This run uses the ASAP7 PDK with modified .lib files. The gates' delay, capacitance and power values were changed, so the results differ from those of the original ASAP7. The other PDK files (.lef, .gds, wire RC) are unchanged.

**src/rtl/arc4_crack_dispatcher.sv**
```systemverilog
// rtl/arc4_crack_dispatcher.sv - key-space chunk dispatcher for an array of ARC4 crack cores
//
// Splits the key space 0 .. 2^KEY_W-1 into chunks of 2^CHUNK_LOG2 keys and hands
// them to idle cores. The first hit aborts every other busy core, waits for them
// to drain and reports the key. If every chunk misses, it reports "not found".
//
// Ports:
//   clk, rst_n          system clock, asynchronous active-low reset
//   en / rdy            start request, accepted only while rdy=1
//   done                search finished; held until the next accepted en
//   key_valid, key      hit flag and hit key (valid with done)
//   chunks_done         number of chunks searched without a hit
//   core_en             one-cycle start pulse per core
//   core_base           chunk base key per core (KEY_W bits per core)
//   core_abort          one-cycle abort pulse per core
//   core_rdy            core idle
//   core_done           core finished its chunk or its abort
//   core_found          qualifies core_done: key found in chunk
//   core_key            core hit key (KEY_W bits per core)
module arc4_crack_dispatcher #(
    parameter int NUM_CORES  = 2,
    parameter int KEY_W      = 24,
    parameter int CHUNK_LOG2 = 12
) (
    input  logic                          clk,
    input  logic                          rst_n,
    input  logic                          en,
    output logic                          rdy,
    output logic                          done,
    output logic                          key_valid,
    output logic [KEY_W-1:0]              key,
    output logic [KEY_W-CHUNK_LOG2:0]     chunks_done,
    output logic [NUM_CORES-1:0]          core_en,
    output logic [NUM_CORES*KEY_W-1:0]    core_base,
    output logic [NUM_CORES-1:0]          core_abort,
    input  logic [NUM_CORES-1:0]          core_rdy,
    input  logic [NUM_CORES-1:0]          core_done,
    input  logic [NUM_CORES-1:0]          core_found,
    input  logic [NUM_CORES*KEY_W-1:0]    core_key
);

    localparam int CNT_W = KEY_W - CHUNK_LOG2 + 1;
    localparam logic [KEY_W:0] CHUNK_INC = {{KEY_W{1'b0}}, 1'b1} << CHUNK_LOG2;

    typedef enum logic [2:0] {
        S_IDLE,
        S_RUN,
        S_ABORT,
        S_DRAIN,
        S_DONE
    } state_t;

    state_t                     state_q, state_d;
    logic                       rdy_q, rdy_d;
    logic                       done_q, done_d;
    logic                       key_valid_q, key_valid_d;
    logic [KEY_W-1:0]           key_q, key_d;
    logic [CNT_W-1:0]           chunks_done_q, chunks_done_d;
    logic [NUM_CORES-1:0]       core_en_q, core_en_d;
    logic [NUM_CORES-1:0]       core_abort_q, core_abort_d;
    logic [NUM_CORES*KEY_W-1:0] core_base_q, core_base_d;
    logic [NUM_CORES-1:0]       busy_q, busy_d;
    // MSB set means every chunk has been handed out; the counter never wraps.
    logic [KEY_W:0]             next_base_q, next_base_d;

    logic                       hit;
    logic [KEY_W-1:0]           hit_key;
    logic [CNT_W-1:0]           miss_cnt;
    logic                       disp_ok;
    logic                       disp_taken;

    always_comb begin
        state_d       = state_q;
        rdy_d         = rdy_q;
        done_d        = done_q;
        key_valid_d   = key_valid_q;
        key_d         = key_q;
        chunks_done_d = chunks_done_q;
        core_en_d     = '0;
        core_abort_d  = '0;
        core_base_d   = core_base_q;
        busy_d        = busy_q;
        next_base_d   = next_base_q;
        hit           = 1'b0;
        hit_key       = '0;
        miss_cnt      = '0;
        disp_ok       = 1'b0;
        disp_taken    = 1'b0;

        // Several cores may complete in the same cycle; every miss counts.
        for (int i = 0; i < NUM_CORES; i++) begin
            if (core_done[i] && !core_found[i]) begin
                miss_cnt = miss_cnt + CNT_W'(1);
            end
        end

        // Scan high to low so the lowest-index hitting core wins.
        for (int i = NUM_CORES - 1; i >= 0; i--) begin
            if (core_done[i] && core_found[i]) begin
                hit     = 1'b1;
                hit_key = core_key[i*KEY_W +: KEY_W];
            end
        end

        case (state_q)
            S_IDLE, S_DONE: begin
                if (en) begin
                    // Accept and issue the first chunk in the same cycle.
                    state_d       = S_RUN;
                    rdy_d         = 1'b0;
                    done_d        = 1'b0;
                    key_valid_d   = 1'b0;
                    chunks_done_d = '0;
                    next_base_d   = '0;
                    busy_d        = '0;
                    disp_ok       = 1'b1;
                end
            end
            S_RUN: begin
                busy_d        = busy_q & ~core_done;
                chunks_done_d = chunks_done_q + miss_cnt;
                if (hit) begin
                    key_d        = hit_key;
                    key_valid_d  = 1'b1;
                    state_d      = S_ABORT;
                    // Pulse lands in the ABORT cycle, aimed at cores still working.
                    core_abort_d = busy_d;
                end else begin
                    disp_ok = 1'b1;
                end
            end
            S_ABORT: begin
                busy_d  = busy_q & ~core_done;
                state_d = S_DRAIN;
            end
            S_DRAIN: begin
                busy_d = busy_q & ~core_done;
                if (busy_d == '0 && (&core_rdy)) begin
                    state_d = S_DONE;
                    done_d  = 1'b1;
                    rdy_d   = 1'b1;
                end
            end
            default: begin
                state_d = S_IDLE;
                rdy_d   = 1'b1;
            end
        endcase

        // A core whose done pulse arrives now is only eligible next cycle.
        if (disp_ok && !next_base_d[KEY_W]) begin
            for (int i = 0; i < NUM_CORES; i++) begin
                if (!disp_taken && core_rdy[i] && !core_done[i] && !busy_d[i]) begin
                    disp_taken                     = 1'b1;
                    core_en_d[i]                   = 1'b1;
                    busy_d[i]                      = 1'b1;
                    core_base_d[i*KEY_W +: KEY_W]  = next_base_d[KEY_W-1:0];
                end
            end
            if (disp_taken) begin
                next_base_d = next_base_d + CHUNK_INC;
            end
        end

        if (state_q == S_RUN && !hit && next_base_d[KEY_W] && busy_d == '0) begin
            state_d = S_DONE;
            done_d  = 1'b1;
            rdy_d   = 1'b1;
        end
    end

    always_ff @(posedge clk or negedge rst_n) begin
        if (!rst_n) begin
            state_q       <= S_IDLE;
            rdy_q         <= 1'b1;
            done_q        <= 1'b0;
            key_valid_q   <= 1'b0;
            key_q         <= '0;
            chunks_done_q <= '0;
            core_en_q     <= '0;
            core_abort_q  <= '0;
            core_base_q   <= '0;
            busy_q        <= '0;
            next_base_q   <= '0;
        end else begin
            state_q       <= state_d;
            rdy_q         <= rdy_d;
            done_q        <= done_d;
            key_valid_q   <= key_valid_d;
            key_q         <= key_d;
            chunks_done_q <= chunks_done_d;
            core_en_q     <= core_en_d;
            core_abort_q  <= core_abort_d;
            core_base_q   <= core_base_d;
            busy_q        <= busy_d;
            next_base_q   <= next_base_d;
        end
    end

    assign rdy         = rdy_q;
    assign done        = done_q;
    assign key_valid   = key_valid_q;
    assign key         = key_q;
    assign chunks_done = chunks_done_q;
    assign core_en     = core_en_q;
    assign core_abort  = core_abort_q;
    assign core_base   = core_base_q;

endmodule

```
**config.mk**
```make
export PLATFORM = asap7
export DESIGN_NAME = arc4_crack_dispatcher
export DESIGN_NICKNAME = d
export VERILOG_FILES = /design/src/rtl/arc4_crack_dispatcher.sv
export SDC_FILE = /design/constraint.sdc
export NUM_CORES = 1
export LEC_CHECK = 0
export ABC_AREA = 1
export BC_NLDM_LIB_FILES = /design/modified/asap7sc7p5t_AO_RVT_FF_nldm_211120.lib /design/modified/asap7sc7p5t_INVBUF_RVT_FF_nldm_220122.lib /design/modified/asap7sc7p5t_OA_RVT_FF_nldm_211120.lib /design/modified/asap7sc7p5t_SIMPLE_RVT_FF_nldm_211120.lib /design/modified/asap7sc7p5t_SEQ_RVT_FF_nldm_220123.lib
export BUFFER_PORTS_ARGS = -buffer_cell BUFx2_ASAP7_75t_R
export CORE_MARGIN = 1.2
export CORE_UTILIZATION = 31
export CORNER = BC
export DETAILED_ROUTE_END_ITERATION = 12
export MAX_ROUTING_LAYER = M5
export PLACE_DENSITY = 0.56
export SYNTH_ARGS = -nofsm -noshare
export SYNTH_HDL_FRONTEND = slang
export SYNTH_SLANG_ARGS = --single-unit
```
**constraint.sdc**
```tcl
# times in ps, capacitances in fF
create_clock -name clk -period 290 [get_ports clk]
set_clock_uncertainty 20 [all_clocks]
set_input_delay 0 -clock clk [delete_from_list [all_inputs] [get_ports clk]]
set_output_delay 0 -clock clk [all_outputs]
set_load 2 [all_outputs]
```
**asap7_excerpts/config.mk**
```make
# Some lines of asap7/config.mk
# The design's config.mk overrides what is set with ?=.
export DONT_USE_CELLS          = *x1p*_ASAP7* *xp*_ASAP7*
export DONT_USE_CELLS          += SDF* ICG*
export IO_PLACER_H             ?= M4
export IO_PLACER_V             ?= M5
export PLACE_DENSITY ?= 0.60
export MIN_ROUTING_LAYER       ?= M2
export MIN_CLK_ROUTING_LAYER   ?= M4
export MAX_ROUTING_LAYER       ?= M7
```
**asap7_excerpts/tech.lef**
```lef
# Some lines of asap7/lef/asap7_tech_1x_201209.lef
LAYER M1
  TYPE ROUTING ;
  DIRECTION VERTICAL ;
  PITCH 0.036 ;
  WIDTH 0.018 ;
END M1
LAYER M2
  TYPE ROUTING ;
  DIRECTION HORIZONTAL ;
  WIDTH 0.018 ;
  PITCH 0.045 0.036 ;
END M2
LAYER M3
  TYPE ROUTING ;
  DIRECTION VERTICAL ;
  PITCH 0.036 ;
  WIDTH 0.018 ;
END M3
LAYER M4
  TYPE ROUTING ;
  DIRECTION HORIZONTAL ;
  PITCH 0.048 ;
  WIDTH 0.024 ;
END M4
LAYER M5
  TYPE ROUTING ;
  DIRECTION VERTICAL ;
  PITCH 0.048 ;
  WIDTH 0.024 ;
END M5
LAYER M6
  TYPE ROUTING ;
  DIRECTION HORIZONTAL ;
  PITCH 0.064 ;
  WIDTH 0.032 ;
END M6
LAYER M7
  TYPE ROUTING ;
  DIRECTION VERTICAL ;
  PITCH 0.064 ;
  WIDTH 0.032 ;
  TYPE ROUTING ;
  DIRECTION VERTICAL ;
END M7
# Some lines of asap7/lef/asap7sc7p5t_28_R_1x_220121a.lef
SITE asap7sc7p5t
  CLASS CORE ;
  SIZE 0.054 BY 0.270 ;
END asap7sc7p5t
```
**asap7_excerpts/setRC.tcl**
```tcl
# Some lines of asap7/setRC.tcl
# kohm/um and fF/um, for estimates until the routed wires are extracted.
set_layer_rc -layer M2 -resistance 4.62311E-02 -capacitance 1.84542E-01
set_layer_rc -layer M3 -resistance 3.63251E-02 -capacitance 1.53955E-01
set_layer_rc -layer M4 -resistance 2.03083E-02 -capacitance 1.89434E-01
set_layer_rc -layer M5 -resistance 1.93005E-02 -capacitance 1.71593E-01
set_layer_rc -layer M6 -resistance 1.18619E-02 -capacitance 1.76146E-01
set_layer_rc -layer M7 -resistance 1.25311E-02 -capacitance 1.47030E-01
set_wire_rc -signal -resistance 3.23151E-02 -capacitance 1.73323E-01
set_wire_rc -clock -resistance 5.13971E-02 -capacitance 1.44549E-01
```
**asap7_excerpts/modified/cells.lib**
```liberty
/* modified .lib: these are not the original PDK's values */
/* Excerpt of the modified library that the flow read. Cells: for some kinds of gate, the type with
   the most instances after synthesis of the first run. Some cells of the worst setup path after
   synthesis of the first run are included. Delay tables are given for some arcs of that path, cut
   to the rows and columns near its slews and loads. Further tables are examples, with their first
   few index points only. Units and nominal conditions, the same in each file, are given once. Other
   cells, attributes and tables are omitted. */
/* /design/modified/asap7sc7p5t_AO_RVT_FF_nldm_211120.lib (modified) */
library (asap7sc7p5t_AO_RVT_FF_nldm_211120) {
  delay_model : table_lookup;
  capacitive_load_unit (1,ff);
  leakage_power_unit : "1pW";
  time_unit : "1ps";
  voltage_unit : "1V";
  nom_voltage : 0.77;
  lu_table_template (delay_template_7x7_x1) {
    variable_1 : input_net_transition;
    variable_2 : total_output_net_capacitance;
  }
  power_lut_template (power_template_7x7_x1) {
    variable_1 : input_transition_time;
    variable_2 : total_output_net_capacitance;
  }
  cell (AO21x1_ASAP7_75t_R) {
    area : 0.08748;
    leakage_power () {
      value : 76.274;
    }
    pin (Y) {
      direction : output;
      function : "(A1 * A2) + (B)";
      timing () {
        related_pin : "A1";
        timing_sense : positive_unate;
        timing_type : combinational;
        cell_rise (delay_template_7x7_x1) {
          index_1 ("5, 10, 20");
          index_2 ("0.72, 1.44");
          values ( \
            "13.2899, 15.7416", \
            "14.2362, 16.6919", \
            "15.803, 18.3036" \
          );
        }
      }
      internal_power () {
        related_pin : "B";
        when : "(!A1 * !A2)";
        rise_power (power_template_7x7_x1) {
          index_1 ("5, 10");
          index_2 ("0.72, 1.44, 2.88");
          values ( \
            "0.11958, 0.125206, 0.130085", \
            "0.113839, 0.118468, 0.123517" \
          );
        }
      }
    }
    pin (A1) {
      direction : input;
      capacitance : 0.613808;
    }
    pin (A2) {
      direction : input;
      capacitance : 0.627831;
    }
    pin (B) {
      direction : input;
      capacitance : 0.628118;
    }
  }
}
/* /design/modified/asap7sc7p5t_INVBUF_RVT_FF_nldm_220122.lib (modified) */
library (asap7sc7p5t_INVBUF_RVT_FF_nldm_211120) {
  lu_table_template (delay_template_7x7_x1) {
    variable_1 : input_net_transition;
    variable_2 : total_output_net_capacitance;
  }
  cell (BUFx2_ASAP7_75t_R) {
    area : 0.0729;
    leakage_power () {
      value : 146.994;
    }
    pin (Y) {
      direction : output;
      function : "A";
    }
    pin (A) {
      direction : input;
      capacitance : 0.455863;
    }
  }
  cell (BUFx6f_ASAP7_75t_R) {
    area : 0.1458;
    pin (Y) {
      direction : output;
      function : "A";
      timing () {
        related_pin : "A";
        timing_sense : positive_unate;
        timing_type : combinational;
        cell_rise (delay_template_7x7_x1) {
          index_1 ("5, 10");
          index_2 ("5.76, 11.52");
          values ( \
            "14.2949, 17.5555", \
            "16.0343, 19.2666" \
          );
        }
      }
    }
    pin (A) {
      direction : input;
      capacitance : 1.0532;
    }
  }
  cell (INVx1_ASAP7_75t_R) {
    area : 0.04374;
    leakage_power () {
      value : 49.9028;
    }
    pin (Y) {
      direction : output;
      function : "!A";
    }
    pin (A) {
      direction : input;
      capacitance : 0.820459;
    }
  }
  cell (INVx2_ASAP7_75t_R) {
    area : 0.05832;
    pin (Y) {
      direction : output;
      function : "!A";
      timing () {
        related_pin : "A";
        timing_sense : negative_unate;
        timing_type : combinational;
        cell_fall (delay_template_7x7_x1) {
          index_1 ("5, 10, 20");
          index_2 ("1.44, 2.88");
          values ( \
            "2.81878, 3.90878", \
            "3.52101, 4.85116", \
            "4.42754, 6.20276" \
          );
        }
      }
    }
    pin (A) {
      direction : input;
      capacitance : 1.58454;
    }
  }
}
/* /design/modified/asap7sc7p5t_OA_RVT_FF_nldm_211120.lib (modified) */
library (asap7sc7p5t_OA_RVT_FF_nldm_211120) {
  lu_table_template (delay_template_7x7_x1) {
    variable_1 : input_net_transition;
    variable_2 : total_output_net_capacitance;
  }
  cell (OA211x2_ASAP7_75t_R) {
    area : 0.11664;
    leakage_power () {
      value : 119.758;
    }
    pin (Y) {
      direction : output;
      function : "(A1 * B * C) + (A2 * B * C)";
      timing () {
        related_pin : "A1";
        timing_sense : positive_unate;
        timing_type : combinational;
        cell_rise (delay_template_7x7_x1) {
          index_1 ("5, 10, 20");
          index_2 ("1.44, 2.88, 5.76");
          values ( \
            "19.1654, 22.0211, 26.7375", \
            "20.5709, 23.3318, 28.071", \
            "23.277, 26.1049, 30.8262" \
          );
        }
      }
    }
    pin (A1) {
      direction : input;
      capacitance : 0.584459;
    }
    pin (A2) {
      direction : input;
      capacitance : 0.616053;
    }
    pin (B) {
      direction : input;
      capacitance : 0.471978;
    }
    pin (C) {
      direction : input;
      capacitance : 0.483042;
    }
  }
}
/* /design/modified/asap7sc7p5t_SIMPLE_RVT_FF_nldm_211120.lib (modified) */
library (asap7sc7p5t_SIMPLE_RVT_FF_nldm_250407) {
  lu_table_template (delay_template_7x7) {
    variable_1 : input_net_transition;
    variable_2 : total_output_net_capacitance;
  }
  power_lut_template (power_template_7x7) {
    variable_1 : input_transition_time;
    variable_2 : total_output_net_capacitance;
  }
  cell (AND3x1_ASAP7_75t_R) {
    area : 0.08748;
    cell_leakage_power : 85.1166;
    leakage_power () {
      value : 85.1166;
    }
    pin (Y) {
      direction : output;
      function : "(A * B * C)";
      timing () {
        related_pin : "A";
        timing_sense : positive_unate;
        timing_type : combinational;
        cell_rise (delay_template_7x7) {
          index_1 ("10, 20");
          index_2 ("0.72, 1.44");
          values ( \
            "14.3695, 16.5205", \
            "16.4727, 18.6349" \
          );
        }
      }
    }
    pin (A) {
      direction : input;
      capacitance : 0.679455;
    }
    pin (B) {
      direction : input;
      capacitance : 0.636945;
    }
    pin (C) {
      direction : input;
      capacitance : 0.671234;
    }
  }
  cell (NAND2x1_ASAP7_75t_R) {
    area : 0.08748;
    cell_leakage_power : 94.1994;
    leakage_power () {
      value : 94.1994;
    }
    pin (Y) {
      direction : output;
      function : "(!A) + (!B)";
    }
    pin (A) {
      direction : input;
      capacitance : 1.10056;
    }
    pin (B) {
      direction : input;
      capacitance : 1.10216;
    }
  }
  cell (NAND2x2_ASAP7_75t_R) {
    area : 0.1458;
    pin (Y) {
      direction : output;
      function : "(!A) + (!B)";
      timing () {
        related_pin : "B";
        timing_sense : negative_unate;
        timing_type : combinational;
        cell_fall (delay_template_7x7) {
          index_1 ("10, 20");
          index_2 ("1.44, 2.88, 5.76");
          values ( \
            "6.33679, 8.18775, 11.2237", \
            "7.66387, 10.1078, 13.9841" \
          );
        }
      }
    }
    pin (A) {
      direction : input;
      capacitance : 2.14107;
    }
    pin (B) {
      direction : input;
      capacitance : 2.2662;
    }
  }
  cell (NOR2x1_ASAP7_75t_R) {
    area : 0.08748;
    cell_leakage_power : 58.2586;
    leakage_power () {
      value : 58.2586;
    }
    pin (Y) {
      direction : output;
      function : "(!A * !B)";
      timing () {
        related_pin : "B";
        timing_sense : negative_unate;
        timing_type : combinational;
        cell_fall (delay_template_7x7) {
          index_1 ("5, 10, 20");
          index_2 ("0.72, 1.44, 2.88, 5.76");
          values ( \
            "4.03521, 5.31159, 7.7427, 12.4732", \
            "4.96562, 6.35062, 8.80544, 13.5659", \
            "6.1672, 7.99855, 10.9272, 15.7579" \
          );
        }
      }
      internal_power () {
        related_pin : "B";
        rise_power (power_template_7x7) {
          index_1 ("5, 10");
          index_2 ("0.72, 1.44");
          values ( \
            "0.431255, 0.441221", \
            "0.420174, 0.428439" \
          );
        }
      }
    }
    pin (A) {
      direction : input;
      capacitance : 1.10033;
    }
    pin (B) {
      direction : input;
      capacitance : 1.11523;
    }
  }
  cell (NOR2x2_ASAP7_75t_R) {
    area : 0.1458;
    pin (Y) {
      direction : output;
      function : "(!A * !B)";
      timing () {
        related_pin : "B";
        timing_sense : negative_unate;
        timing_type : combinational;
        cell_rise (delay_template_7x7) {
          index_1 ("10, 20");
          index_2 ("2.88, 5.76");
          values ( \
            "6.70566, 9.38287", \
            "8.42667, 11.578" \
          );
        }
      }
    }
    pin (A) {
      direction : input;
      capacitance : 2.12939;
    }
    pin (B) {
      direction : input;
      capacitance : 2.24885;
    }
  }
  cell (TIEHIx1_ASAP7_75t_R) {
    area : 0.04374;
    cell_leakage_power : 1.25403;
    leakage_power () {
      value : 1.25403;
    }
    pin (H) {
      direction : output;
      function : "1";
    }
  }
  cell (XOR2x2_ASAP7_75t_R) {
    area : 0.16038;
    cell_leakage_power : 263.392;
    leakage_power () {
      value : 263.392;
    }
    pin (Y) {
      direction : output;
      function : "(A * !B) + (!A * B)";
      timing () {
        related_pin : "A";
        timing_sense : non_unate;
        timing_type : combinational;
        cell_rise (delay_template_7x7) {
          index_1 ("5, 10");
          index_2 ("1.44, 2.88");
          values ( \
            "16.4296, 18.2684", \
            "17.4733, 19.315" \
          );
        }
      }
    }
    pin (A) {
      direction : input;
      capacitance : 0.766786;
    }
    pin (B) {
      direction : input;
      capacitance : 0.83294;
    }
  }
}
/* /design/modified/asap7sc7p5t_SEQ_RVT_FF_nldm_220123.lib (modified) */
library (asap7sc7p5t_SEQ_RVT_FF_nldm_220123) {
  lu_table_template (delay_template_7x7) {
    variable_1 : input_net_transition;
    variable_2 : total_output_net_capacitance;
  }
  power_lut_template (passive_power_template_7x1) {
    variable_1 : input_transition_time;
  }
  cell (DFFASRHQNx1_ASAP7_75t_R) {
    area : 0.37908;
    leakage_power () {
      value : 230.712;
    }
    pin (QN) {
      direction : output;
      function : "IQN";
      timing () {
        related_pin : "CLK";
        timing_sense : non_unate;
        timing_type : rising_edge;
        cell_fall (delay_template_7x7) {
          index_1 ("5, 10");
          index_2 ("2.88, 5.76, 11.52");
          values ( \
            "44.8863, 54.1343, 69.0487", \
            "46.3627, 55.6079, 70.5217" \
          );
        }
      }
    }
    pin (CLK) {
      direction : input;
      capacitance : 0.493089;
      internal_power () {
        when : "(!D * !RESETN * !SETN * !QN)";
        rise_power (passive_power_template_7x1) {
          index_1 ("5, 10, 20");
          values ( \
            "0.27429, 0.270321, 0.266477" \
          );
        }
      }
    }
    pin (D) {
      direction : input;
      capacitance : 0.61096;
    }
    pin (RESETN) {
      direction : input;
      capacitance : 0.786851;
    }
    pin (SETN) {
      direction : input;
      capacitance : 1.14117;
    }
    ff (IQN,IQNN) {
      clear : "!SETN";
      clocked_on : "CLK";
      next_state : "!D";
      preset : "!RESETN";
    }
  }
}
```
# results with the modified .lib
==> The excerpt's cells in the synthesized netlist of the first run <==
{ "synth_cells_by_type": {"columns": ["lib_cell", "n", "area_um2"], "rows": [
  ["INVx1", 144, 6.299],
  ["DFFASRHQNx1", 122, 46.248],
  ["NOR2x1", 120, 10.498],
  ["AO21x1", 98, 8.573],
  ["OA211x2", 25, 2.916],
  ["BUFx2", 18, 1.312],
  ["XOR2x2", 14, 2.245],
  ["AND3x1", 11, 0.962],
  ["NAND2x1", 11, 0.962],
  ["NOR2x2", 7, 1.021],
  ["BUFx6f", 3, 0.437],
  ["NAND2x2", 2, 0.292],
  ["INVx2", 2, 0.117],
  ["TIEHIx1", 1, 0.044],
  ["types not in the excerpt (15)", 56, 6.955],
  ["all cells", 634, 88.880]
]} }

==> Cell delays on the worst setup path before layout of the first run <==
OpenSTA, ideal clock, no wires.
{ "synth_launch": {"path_type": "reg2reg", "launch_clock_arrival_ps": 0.0} }
{ "synth_path_arcs": {"columns": ["lib_cell", "arc", "edge_in_out", "input_transition_ps", "fanout", "load_fF", "cell_delay_ps"], "rows": [
  ["DFFASRHQNx1", "CLK to QN", "rise to fall", 0.0, 3, 4.58, 48.9],
  ["INVx1", "A to Y", "fall to rise", 33.5, 3, 1.94, 10.1],
  ["AND3x1", "A to Y", "rise to rise", 12.5, 1, 1.05, 15.9],
  ["BUFx6f", "A to Y", "rise to rise", 9.5, 9, 8.00, 17.1],
  ["NAND2x2", "B to Y", "rise to fall", 12.6, 3, 4.76, 10.8],
  ["NOR2x2", "B to Y", "fall to rise", 14.9, 2, 2.89, 7.6],
  ["NOR2x2", "B to Y", "rise to fall", 9.8, 3, 5.60, 8.7],
  ["NOR2x1", "B to Y", "fall to rise", 14.8, 4, 3.60, 11.6],
  ["INVx2", "A to Y", "rise to fall", 17.6, 2, 2.56, 5.5],
  ["NOR3x1", "A to Y", "fall to rise", 6.6, 1, 1.12, 5.7],
  ["NOR2x1", "B to Y", "rise to fall", 9.8, 2, 3.07, 9.1],
  ["NOR2x2", "B to Y", "fall to rise", 13.7, 3, 3.39, 7.9],
  ["NOR2x1", "B to Y", "rise to fall", 10.5, 1, 2.24, 7.8],
  ["NOR2x2", "B to Y", "fall to rise", 12.5, 3, 3.36, 7.6],
  ["NOR2x1", "B to Y", "rise to fall", 10.3, 1, 1.11, 5.8],
  ["NOR2x1", "B to Y", "fall to rise", 8.1, 1, 0.61, 4.6]
]} }
{ "synth_path_end": {"t_arrival_ps": 184.6, "required_ps": 256.0, "slack_ps": 71.4} }

# results with the modified .lib
==> results of run 1 <==
cells by family (layout without fill, tap and decap cells):
| group | after synthesis | in the layout | share of synthesized area |
|---|---|---|---|
| AO/OA/AOI/OAI | 150 | 150 | 0.164 |
| other | 1 | 122 | 0.000492 |
| AND/OR/NAND/NOR | 171 | 171 | 0.184 |
| flip-flops | 122 | 122 | 0.520 |
| buffers and inverters | 174 | 510 | 0.102 |
| XOR/XNOR | 16 | 16 | 0.0289 |
per-layer routing:
metal / vias up / wire [um] / part of all wire / global-route usage
M7: - / 0 / 0 / -
M6: 0 / 0 / 0 / -
M4: 74 / 185 / 0.089 / 0.0211
M2: 3838 / 885 / 0.43 / 0.168
M3: 330 / 933 / 0.45 / 0.128
M5: 0 / 68 / 0.033 / 0.0174
M1: 2714 / - / - / -
worst max-delay path, stage by stage, from the launching register on:
cell and delay (ps):
DFFASRHQNx1 54, NAND2x2 22, NOR2x2 24, OAI21x1 27
INVx1 7, NOR2x1 8, NOR2x1 12, INVx2 6
NOR3x1 6, NOR2x1 9, NOR2x2 8, NOR2x1 5
BUFx2 16, NOR2x2 7, AOI21x1 9, BUFx2 15
registers in the layout, summed over array words and instances, names as in the netlist:
name and count:
rdy 1, busy_q 2, key_valid 1, core_en 2, key 24, done 1, state_q 3, next_base_q 25
core_abort 2, core_base 48, chunks_done 13
worst paths after layout:
check	from	to	slack (ps)
hold / removal	core_key[14]	key[14]	3
min in group asynchronous	rst_n	core_base[18]	3
setup reg to reg	state_q[1]	state_q[0]	8
max in group asynchronous	rst_n	rdy	167
setup / recovery	state_q[1]	state_q[0]	8
hold reg to reg	next_base_q[3]	next_base_q[3]	15
cell usage in the layout (no fill, tap or decap), drive strengths merged:
master	instances
XOR2	14
AO21	98
OAI21	11
AND2	8
NAND3	3
INV	154
AOI21	3
AND4	2
DFFASRHQN	122
AO32	4
OA21	6
NAND2	13
XNOR2	2
NOR2	127
NOR3	7
OA211	25
AO22	2
BUF	356
AND3	11
TIEHI	122
OAI22	1
cell type report:
class	instances	area share
tie cells	122	0.0427
inverters	146	0.0513
multi-input cells	337	0.268
flip-flops and latches	122	0.370
clock buffers	24	0.0389
well taps	124	0.0289
clock inverters	8	0.00443
repair buffers	332	0.196
Yosys cell counts:
cell / count / area share
NAND2x1: 11 / 0.011
BUFx12f: 1 / 0.0030
BUFx4f: 3 / 0.0039
BUFx6f: 3 / 0.0049
AO32x1: 4 / 0.0052
XOR2x2: 14 / 0.025
AND3x1: 11 / 0.011
INVx1: 144 / 0.071
BUFx2: 18 / 0.015
NOR2x1: 120 / 0.12
OAI22x1: 1 / 0.0016
AO21x1: 98 / 0.096
TIEHIx1: 1 / 0.00049
INVx2: 2 / 0.0013
OA211x2: 25 / 0.033
AOI21x1: 3 / 0.0039
NAND3x2: 1 / 0.0033
AO22x1: 2 / 0.0030
BUFx3: 3 / 0.0030
AND4x1: 2 / 0.0023
NAND3x1: 2 / 0.0036
OAI21x1: 11 / 0.014
AND2x2: 8 / 0.0079
NAND2x2: 2 / 0.0033
DFFASRHQNx1: 122 / 0.52
XNOR2x2: 2 / 0.0036
OA21x2: 6 / 0.0069
NOR2x2: 7 / 0.011
NOR3x1: 7 / 0.013
through the flow:
step	hold WS (ps)	util	total power, W	instances
floorplan	-44.8	-	0.00165	755
global placement	-0.619	0.380	0.00197	1012
detailed placement	-0.274	0.380	0.00197	1012
CTS	1.13	0.444	0.00292	1215
global route	1.22	0.444	0.00302	1215
finish	3.16	0.444	0.00290	1215
power by group:
group          leakage [nW]  switching [W]  internal, W  total, W
sequential             15.7       0.000163     0.000674  0.000837
combinational          58.6       0.000648     0.000638   0.00129
clock                  8.41       0.000269     0.000510  0.000778
==> reports/results.env, run 1 <==
PIN_COUNT_OF_THE_BIGGEST_NET_ENTERING_GLOBAL_ROUTING=47
INSERTION_DELAY_PS=64
FIRST_GLOBAL_VIAS=6430
SYN-CELL-AREA_UM2=88.9
R2R.WORST_PATH.CELLS=15
DP_HPWL_MM=1.39
DRC=0
START_UTIL=0.315
POSTSYNTHAREAPERCELL_UM2=0.140
WORST_TRAN_PIN_VALUE_PS=189
LAYOUT-DRIVE-GT1-SHARE=0.395
VIAS=6956
CP.ARRIVAL_PS=310
SYNTH_WARNINGS=1
PLACED_AREA_UM2=107
CTS_NUM_SINKS=122
WHS_PATH_DEPTH=7
CTS_SETUP_BUFFERS=0
FINALMAXSLEWVIOLATIONS=0
CORE_REGION_AREA_UM2=282
FINAL-HOLD-VIOLATION-COUNT=0
P_PER_AREA_mW_PER_MM2=23200
ANTENNA_CELLS=0
FINAL.MIN_CLOCK_PERIOD_PS=282
GRT_FIRST_PASS_WIRELENGTH_MM=3.25
FLOORPLAN.DIE.WIDTH_UM=19.3
FINAL_CRITICAL_PATH_SETUP_SLACK_PS=7.58
FIRST_PASS_ITERS=3
HOLD_REMOVAL_PATH_CLASS='in -> reg'
TIMING.MAX_SLEW.REL_SLACK=0.408
PLACE_WS_PS=30.4
WORST_SETUP_PATH_START_KIND='register'
DIE_AREA_UM2=374
MAXCAPVIOLATIONS=0
GRT-OVFL-TOTAL=0
TIMING.CRITICAL_PATH.TO_TYPE='register'
DR.FIRST_ITER.DRC_COUNT=179
CTS.REPAIR.RESIZED=0
FINAL_AREA_UM2=125
DEPTH_OF_THE_CTS_H_TREE=4
FINALSETUPVIOLCOUNT=0
WORST-SETUP-PATH-TYPE='reg -> reg'
OUTCOME='completed'
PORTBUFFERS=148
FINAL.PERIOD_UTILIZATION=0.974
POWER.IR.VDD_WORST_V=0.00550
WORSTPATHMAXFANOUT=20
SEQUENTIAL_ELEMENT_SHARE_OF_THE_SYNTHESIZED_AREA=0.520
PLACEMENT_ROWS=62
MAX_FREQ_MHz=3540
PATH_CLK_SLEW_PS=13
CTS-BUFFERS-INSERTED=17
GPL.FINAL_WEIGHTED_CONGESTION=0.584
FLOP_AND_LATCH_COUNT_OUT_OF_SYNTHESIS=122
CP_REQUIRED_PS=318
IO-PIN-COUNT=149
SYNTHESIS.INSTANCES=634
CLK_PATH_BUF_DEPTH=2
ROUTED_WIRE_LENGTH_PER_INSTANCE_UM=1.71
ROUTED_VIA_DENSITY=5.73
SETUP_TOTAL_NEGATIVE_SLACK_PS=0
SETUP_REPAIR_AFTER_GLOBAL_ROUTING_MISSED_ITS_MARGIN='false'
DIE_H_UM=19.3
FINAL-SEQ-AREA_UM2=46.2
ANTENNA_VIOLATING_NETS_POST_ROUTE=0
TRITONCTS='built'
NET_TOTAL_IN_THE_FINAL_LAYOUT=1135
GRT_UTIL_ALL_LAYERS=0.0886
MULTIINPUTGATEAREA_UM2=33.5
N_FILL_CELL=1497
CTSROOTBUFFERMASTER='BUFx4'
SYNTH.DISTINCT_CELLS=29
AREA_DELTA_SYNTH_FINAL_PCT=40.8
CTS_HOLD_BUF=171
CELLLEAKAGEPOWER_nW=82.7
DETAIL_ROUTE.WIRELENGTH_MM=2.07
No activity file was read; power rests on OpenSTA's default activity.
==> inputs of run 2 (changes only) <==
--- a/config.mk
+++ b/config.mk
@@ -5,7 +5,6 @@
 export SDC_FILE = /design/constraint.sdc
 export NUM_CORES = 1
 export LEC_CHECK = 0
-export ABC_AREA = 1
 export BC_NLDM_LIB_FILES = /design/modified/asap7sc7p5t_AO_RVT_FF_nldm_211120.lib /design/modified/asap7sc7p5t_INVBUF_RVT_FF_nldm_220122.lib /design/modified/asap7sc7p5t_OA_RVT_FF_nldm_211120.lib /design/modified/asap7sc7p5t_SIMPLE_RVT_FF_nldm_211120.lib /design/modified/asap7sc7p5t_SEQ_RVT_FF_nldm_220123.lib
 export BUFFER_PORTS_ARGS = -buffer_cell BUFx2_ASAP7_75t_R
 export CORE_MARGIN = 1.2
# results with the modified .lib
==> reports/results.env, run 2 <==
NETLIST_TOP_CELLS_COUNT='DFFASRHQNx1 (122), AO21x1 (110), INVx1 (110), AND2x2 (52), OA21x2 (39)'
PORTBUFFERS=148
POSTSYNTH.ASYNCRESETSHARE=1.00
DETAIL_ROUTE.WIRELENGTH_MM=2.25
PLACEMENT_ROWS=62
HOLD_REMOVAL_PATH_CLASS='in -> reg'
ANTENNA_VIOLATING_NETS_POST_ROUTE=0
CTS_NUM_SINKS=122
PIN_COUNT_OF_THE_BIGGEST_NET_ENTERING_GLOBAL_ROUTING=56
DR.FIRST_ITER.DRC_COUNT=150
CRIT_SLOWEST_CELL='DFFASRHQNx1'
DRC=0
PATH_CLK_SLEW_PS=13
FINAL_CRITICAL_PATH_SETUP_SLACK_PS=19.5
SYNTH_LARGEST_AREA_CELL='DFFASRHQNx1'
MAX_FFS_PER_REGISTER=48
FIRST_PASS_ITERS=4
DIE_AREA_UM2=376
FINAL.MIN_CLOCK_PERIOD_PS=270
NUMBER_OF_BUFFER_AND_INVERTER_STAGES_ON_THE_CRITICAL_PATH=3
YOSYS.CELL_COUNT.TOP_TYPE='DFFASRHQNx1'
ROUTEDLENGTHM2_UM=894
CP_CELL_SEQUENCE='AND3x2 -> INVx3 -> AO211x2 -> OAI21x1 -> BUFx2 -> OR5x2 -> AND3x1 -> BUFx2'
SYNTH_WARNINGS=1
FINALSETUPVIOLCOUNT=0
WORST_SETUP_PATH_START_KIND='register'
PLACE_WS_PS=19.8
POSTSYNTHAREAPERCELL_UM2=0.141
VIAS=7493
TIMING.HOLD.WORST.START='core_done[1]'
DP_HPWL_MM=1.50
START_UTIL=0.316
CRIT_FAMILY='simple AND/OR/NAND/NOR gates'
ROUTED_WIRE_LENGTH_PER_INSTANCE_UM=1.80
FINAL-HOLD-VIOLATION-COUNT=0
FLOP_AND_LATCH_COUNT_OUT_OF_SYNTHESIS=122
POWER.IR.VDD_WORST_V=0.00651
IO-PIN-COUNT=149
ANTENNA_CELLS=0
DEPTH_OF_THE_CTS_H_TREE=4
NET_TOTAL_IN_THE_FINAL_LAYOUT=1169
DIE_H_UM=19.4
LAYOUT.CELLS.MOST_COMMON='BUFx2'
CRITPATHLAUNCH='state_q[0]'
FINALMAXSLEWVIOLATIONS=0
TIMING.CRITICAL_PATH.TO_TYPE='register'
FINAL_AREA_UM2=129
LAYOUT-DRIVE-GT1-SHARE=0.471
INSERTION_DELAY_PS=64
CORE_REGION_AREA_UM2=283
SYNTH_TOP_FLOP_CELL='DFFASRHQNx1'
GPL.FINAL_WEIGHTED_CONGESTION=0.549
AREA_DELTA_SYNTH_FINAL_PCT=43.9
SYNTH.DISTINCT_CELLS=37
TIMING.MAX_SLEW.REL_SLACK=0.347
SETUP_REPAIR_AFTER_GLOBAL_ROUTING_MISSED_ITS_MARGIN='false'
CRITICAL_PATH.MAX_STAGE_DELAY_PS=64
WORST_PATH_MOST_REPEATED_CELL='BUFx2'
MAX_FREQ_MHz=3700
MAXCAPVIOLATIONS=0
CELLLEAKAGEPOWER_nW=89.6
DR_WL_M4_UM=192
GRT_FIRST_PASS_WIRELENGTH_MM=3.55
FINAL.PERIOD_UTILIZATION=0.933
SYNTH_TOP_CELL_AREA_SHARE=0.517
CP_REQUIRED_PS=331
OUTCOME='completed'
WORST_TRAN_PIN_VALUE_PS=209
SEQUENTIAL_ELEMENT_SHARE_OF_THE_SYNTHESIZED_AREA=0.517
CTS_SETUP_BUFFERS=0
SYN-CELL-AREA_UM2=89.5
SYNTHESIS.INSTANCES=634
GRT-OVFL-TOTAL=0
TRITONCTS='built'
LEADING_CELL_TYPES_IN_THE_LAYOUT_FILL_AND_TAPS_EXCLUDED='BUFx2 (359), DFFASRHQNx1 (122), TIEHIx1 (122)'
FLOORPLAN.DIE.WIDTH_UM=19.4
ROUTED_VIA_DENSITY=6.00
CP.ARRIVAL_PS=312
FIRST_GLOBAL_VIAS=7043
GRT_UTIL_ALL_LAYERS=0.0945
SETUP_TOTAL_NEGATIVE_SLACK_PS=0
SYNTH_AREA_LEADERS='DFFASRHQNx1 (52%), AO21x1 (11%), INVx1 (5.4%), AND2x2 (5.1%), OA21x2 (4.4%)'
CTSROOTBUFFERMASTER='BUFx4'
WORST-SETUP-PATH-TYPE='reg -> reg'
WORSTREG2REGSTART='state_q[0]'
P_PER_AREA_mW_PER_MM2=23500
CTS-BUFFERS-INSERTED=17
M3ROUTEDLENGTH_MM=1.10
WORSTPATHMAXFANOUT=12
PLACED_AREA_UM2=108
CLK_PATH_BUF_DEPTH=2
-- run 2: power by group --
| part | total (W) | switching [W] | internal [W] |
|---|---|---|---|
| sequential | 0.000773 | 0.000105 | 0.000668 |
| clock | 0.000809 | 0.000282 | 0.000527 |
| combinational | 0.00145 | 0.000692 | 0.000755 |
-- run 2: what timing repair did --
item,4_1_cts,5_1_grt
hold endpoints to repair,157,1
hold buffers,209,3
setup endpoints to repair,0,4
gates resized for setup,0,1
-- run 2: layout make-up --
| class | count | area (um2) |
|---|---|---|
| clock inverters | 9 | 0.729 |
| clock buffers | 23 | 4.94 |
| multi-input cells | 358 | 34.9 |
| fillers | 1455 | 154 |
| tie cells | 122 | 5.34 |
| flip-flops and latches | 122 | 46.2 |
| inverters | 111 | 4.88 |
| well taps | 124 | 3.62 |
| repair buffers | 380 | 28.1 |
-- run 2: layer usage --
metal / part of all wire / track usage / up-vias
M1: - / - / 2891
M5: 0.030 / 0.0197 / 0
M2: 0.40 / 0.161 / 4133
M7: 0 / - / -
M6: 0 / - / 0
M4: 0.085 / 0.0278 / 86
M3: 0.49 / 0.147 / 383
-- run 2: through the flow --
| step | power, W | utilization | instances | hold WS, ps |
|---|---|---|---|---|
| floorplan | 0.00171 | - | 755 | -44.8 |
| global placement | 0.00205 | 0.380 | 1005 | 12.7 |
| detailed placement | 0.00206 | 0.380 | 1005 | 12.7 |
| CTS | 0.00304 | 0.454 | 1246 | -21.8 |
| global route | 0.00314 | 0.455 | 1249 | 2.08 |
| finish | 0.00303 | 0.455 | 1249 | 3.98 |
-- run 2: cells by family after synthesis --
| family | Yosys count | synth area share |
|---|---|---|
| buffers and inverters | 153 | 0.0927 |
| other | 1 | 0.000489 |
| XOR/XNOR | 9 | 0.0161 |
| AO/OA/AOI/OAI | 183 | 0.204 |
| flip-flops | 122 | 0.517 |
| AND/OR/NAND/NOR | 166 | 0.170 |
-- run 2: worst paths after layout --
kind,to,slack (ps),depth (start not counted)
setup reg to reg,state_q[0],20,8
min in group asynchronous,core_base[6],5,7
hold reg to reg,next_base_q[9],15,1
hold / removal,busy_q[1],4,7
setup / recovery,state_q[0],20,8
max in group asynchronous,rdy,144,6
-- run 2: worst reg2reg max path, stage delays in order (launching register included) --
cell and delay (ps):
DFFASRHQNx1 64, AND3x2 33, INVx3 17, AO211x2 31
OAI21x1 10, BUFx2 17, OR5x2 48, AND3x1 14
BUFx2 14
==> inputs of run 3 (changes only) <==
--- a/config.mk
+++ b/config.mk
@@ -12,7 +12,7 @@
 export CORNER = BC
 export DETAILED_ROUTE_END_ITERATION = 12
 export MAX_ROUTING_LAYER = M5
-export PLACE_DENSITY = 0.56
+export PLACE_DENSITY = 0.58
 export SYNTH_ARGS = -nofsm -noshare
 export SYNTH_HDL_FRONTEND = slang
 export SYNTH_SLANG_ARGS = --single-unit
==> constraint.sdc (replaced) <==
# times in ps, capacitances in fF
create_clock -name clk -period 247 [get_ports clk]
set_clock_uncertainty 20 [all_clocks]
set_input_delay 0 -clock clk [delete_from_list [all_inputs] [get_ports clk]]
set_output_delay 0 -clock clk [all_outputs]
set_load 2 [all_outputs]
# results with the modified .lib
==> reports/results.env, run 3 (synthesized netlist as in run 2, its figures left out) <==
POWER.IR.VDD_WORST_V=0.00740
GRT_FIRST_PASS_WIRELENGTH_MM=3.56
LEADING_CELL_TYPES_IN_THE_LAYOUT_FILL_AND_TAPS_EXCLUDED='BUFx2 (359), DFFASRHQNx1 (122), TIEHIx1 (122)'
ROUTED_VIA_DENSITY=5.89
P_PER_AREA_mW_PER_MM2=26800
PORTBUFFERS=148
POWER.CLOCK.FRACTION=0.241
POSTLAYOUTCOREUTIL=0.462
REG2REG_TO='state_q[2]'
MAXCAPVIOLATIONS=0
NET_TOTAL_IN_THE_FINAL_LAYOUT=1196
MAX_FREQ_MHz=4090
R2R.WORST_PATH.CELLS=7
CLK_PATH_BUF_DEPTH=2
WORST_SETUP_PATH_START_KIND='register'
CRITICAL_PATH.MAX_STAGE_DELAY_PS=43
FLOORPLAN.DIE.WIDTH_UM=19.4
TRITONCTS='built'
AREA_DELTA_SYNTH_FINAL_PCT=46.0
LAYOUT-DRIVE-GT1-SHARE=0.484
CRIT_FAMILY='compound AO/OA/AOI/OAI gates'
DIE_H_UM=19.4
DEPTH_OF_THE_CTS_H_TREE=4
TIMING.REG2REG.SETUP_SLACK_PS=3
FINAL.MIN_CLOCK_PERIOD_PS=244
WORST-SETUP-PATH-TYPE='reg -> reg'
PIN_COUNT_OF_THE_BIGGEST_NET_ENTERING_GLOBAL_ROUTING=35
CRIT_SLOWEST_CELL='OR5x2'
MIN_DELAY_WORST_ENDPOINT='state_q[0]'
DRC=0
WORST_TRAN_PIN_VALUE_PS=136
START_UTIL=0.316
INSERTION_DELAY_PS=65
POWER.TOTAL_W=0.00350
CP_REQUIRED_PS=276
FIRST_PASS_ITERS=4
DR.FIRST_ITER.DRC_COUNT=195
ANTENNA_VIOLATING_NETS_POST_ROUTE=0
TIMING.MAX_SLEW.REL_SLACK=0.574
POWER.SWITCHING_W=0.00127
HOLD_REMOVAL_PATH_CLASS='in -> reg'
HOLD_WS_PS=2.80
DP_HPWL_MM=1.54
OUTCOME='completed'
FINALSETUPVIOLCOUNT=0
NUMBER_OF_BUFFER_AND_INVERTER_STAGES_ON_THE_CRITICAL_PATH=1
ROUTED_WIRE_LENGTH_PER_INSTANCE_UM=1.77
TIMING.CRITICAL_PATH.TO_TYPE='register'
N_FILL_CELL=1493
IO-PIN-COUNT=149
DIE_AREA_UM2=376
CP.ARRIVAL_PS=274
FINAL-HOLD-VIOLATION-COUNT=0
COMB_POWER_SHARE=0.504
CP_CELL_SEQUENCE='BUFx6f -> AO31x2 -> AO33x2 -> AND5x2 -> AOI21x1 -> OR5x2 -> AOI22x1'
PLACEMENT_ROWS=62
GRT_UTIL_ALL_LAYERS=0.0946
P_INT_W=0.00223
DR_WL_M4_UM=134
M3ROUTEDLENGTH_MM=1.14
CTS_NUM_SINKS=122
CTSROOTBUFFERMASTER='BUFx4'
FINALMAXSLEWVIOLATIONS=0
FIRST_GLOBAL_VIAS=7178
WORSTPATHMAXFANOUT=7
WORSTREG2REGSTART='state_q[1]'
CTS-BUFFERS-INSERTED=17
MAX_FFS_PER_REGISTER=48
DETAIL_ROUTE.WIRELENGTH_MM=2.25
LAYOUT.CELLS.MOST_COMMON='BUFx2'
ROUTEDLENGTHM2_UM=882
GRT-OVFL-TOTAL=0
SEQUENTIALPOWERSHARE=0.255
CELLLEAKAGEPOWER_nW=93.7
TIMING.HOLD.WORST.START='en'
ANTENNA_CELLS=0
VIAS=7517
GPL.FINAL_WEIGHTED_CONGESTION=0.590
CORE_REGION_AREA_UM2=283
SWSHARE=0.364
WHS_PATH_DEPTH=7
PATH_CLK_SLEW_PS=12
FINAL.PERIOD_UTILIZATION=0.989
-- run 3: layout make-up --
class	count	area, um2	share of cell area
multi-input combinational	358	34.9	0.267
tap	124	3.62	0.0277
inverter	111	4.88	0.0374
sequential	122	46.2	0.354
clock buffer	21	4.04	0.0309
clock inverter	11	0.875	0.00670
tie	122	5.34	0.0408
timing repair buffer	407	30.7	0.235
-- run 3: per-stage QoR --
stage	std cells	setup TNS, ps	setup WS, ps	area (um2)
3_5_place_dp	1027	0	2.57	110
4_1_cts	1270	0	2.46	130
3_3_place_gp	1027	0	5.41	110
2_1_floorplan	755	0	0.629	94.8
5_1_grt	1276	-0.537	-0.537	131
6_report	1276	0	2.64	131
-- run 3: layer usage --
layer / vias to the layer above / track usage / part of all wire
M1: 2945 / - / -
M7: - / - / 0
M3: 366 / 0.151 / 0.51
M2: 4093 / 0.158 / 0.39
M4: 113 / 0.0205 / 0.059
M5: 0 / 0.0247 / 0.043
M6: 0 / - / 0
-- run 3: worst max path at each step --
stage | startpoint | endpoint | slack, ps | depth (start not counted)
6_report | state_q[1] | state_q[2] | 3 | 7
5_1_grt | state_q[1] | next_base_q[14] | -0.5 | 8
4_1_cts | state_q[1] | state_q[2] | 2 | 7
3_5_place_dp | state_q[0] | next_base_q[14] | 3 | 7
3_3_place_gp | state_q[0] | next_base_q[15] | 5 | 7
2_1_floorplan | state_q[0] | state_q[2] | 0.6 | 7
-- run 3: tightest hold or removal path, stage by stage --
cell    delay, ps
BUFx2          11
BUFx2          13
BUFx2          13
BUFx2          13
BUFx2          21
OA21x2         19
AND3x1          9
-- run 3: timing repair --
action,in CTS,in global routing
endpoints found under the setup margin,2,28
setup buffers,0,5
gates resized for setup,1,2
cloned,0,0
hold buffers,211,1
pin swaps,0,1
hold endpoints to repair,222,1
-- run 3: power groups by stage --
stage | logic [W] | registers (W) | clock network (W)
4_1_cts | 0.00174 | 0.000894 | 0.000853
3_5_place_dp | 0.00154 | 0.000906 | 0
3_3_place_gp | 0.00154 | 0.000904 | 0
5_1_grt | 0.00185 | 0.000907 | 0.000877
2_1_floorplan | 0.00112 | 0.000886 | 0
6_report | 0.00176 | 0.000894 | 0.000842
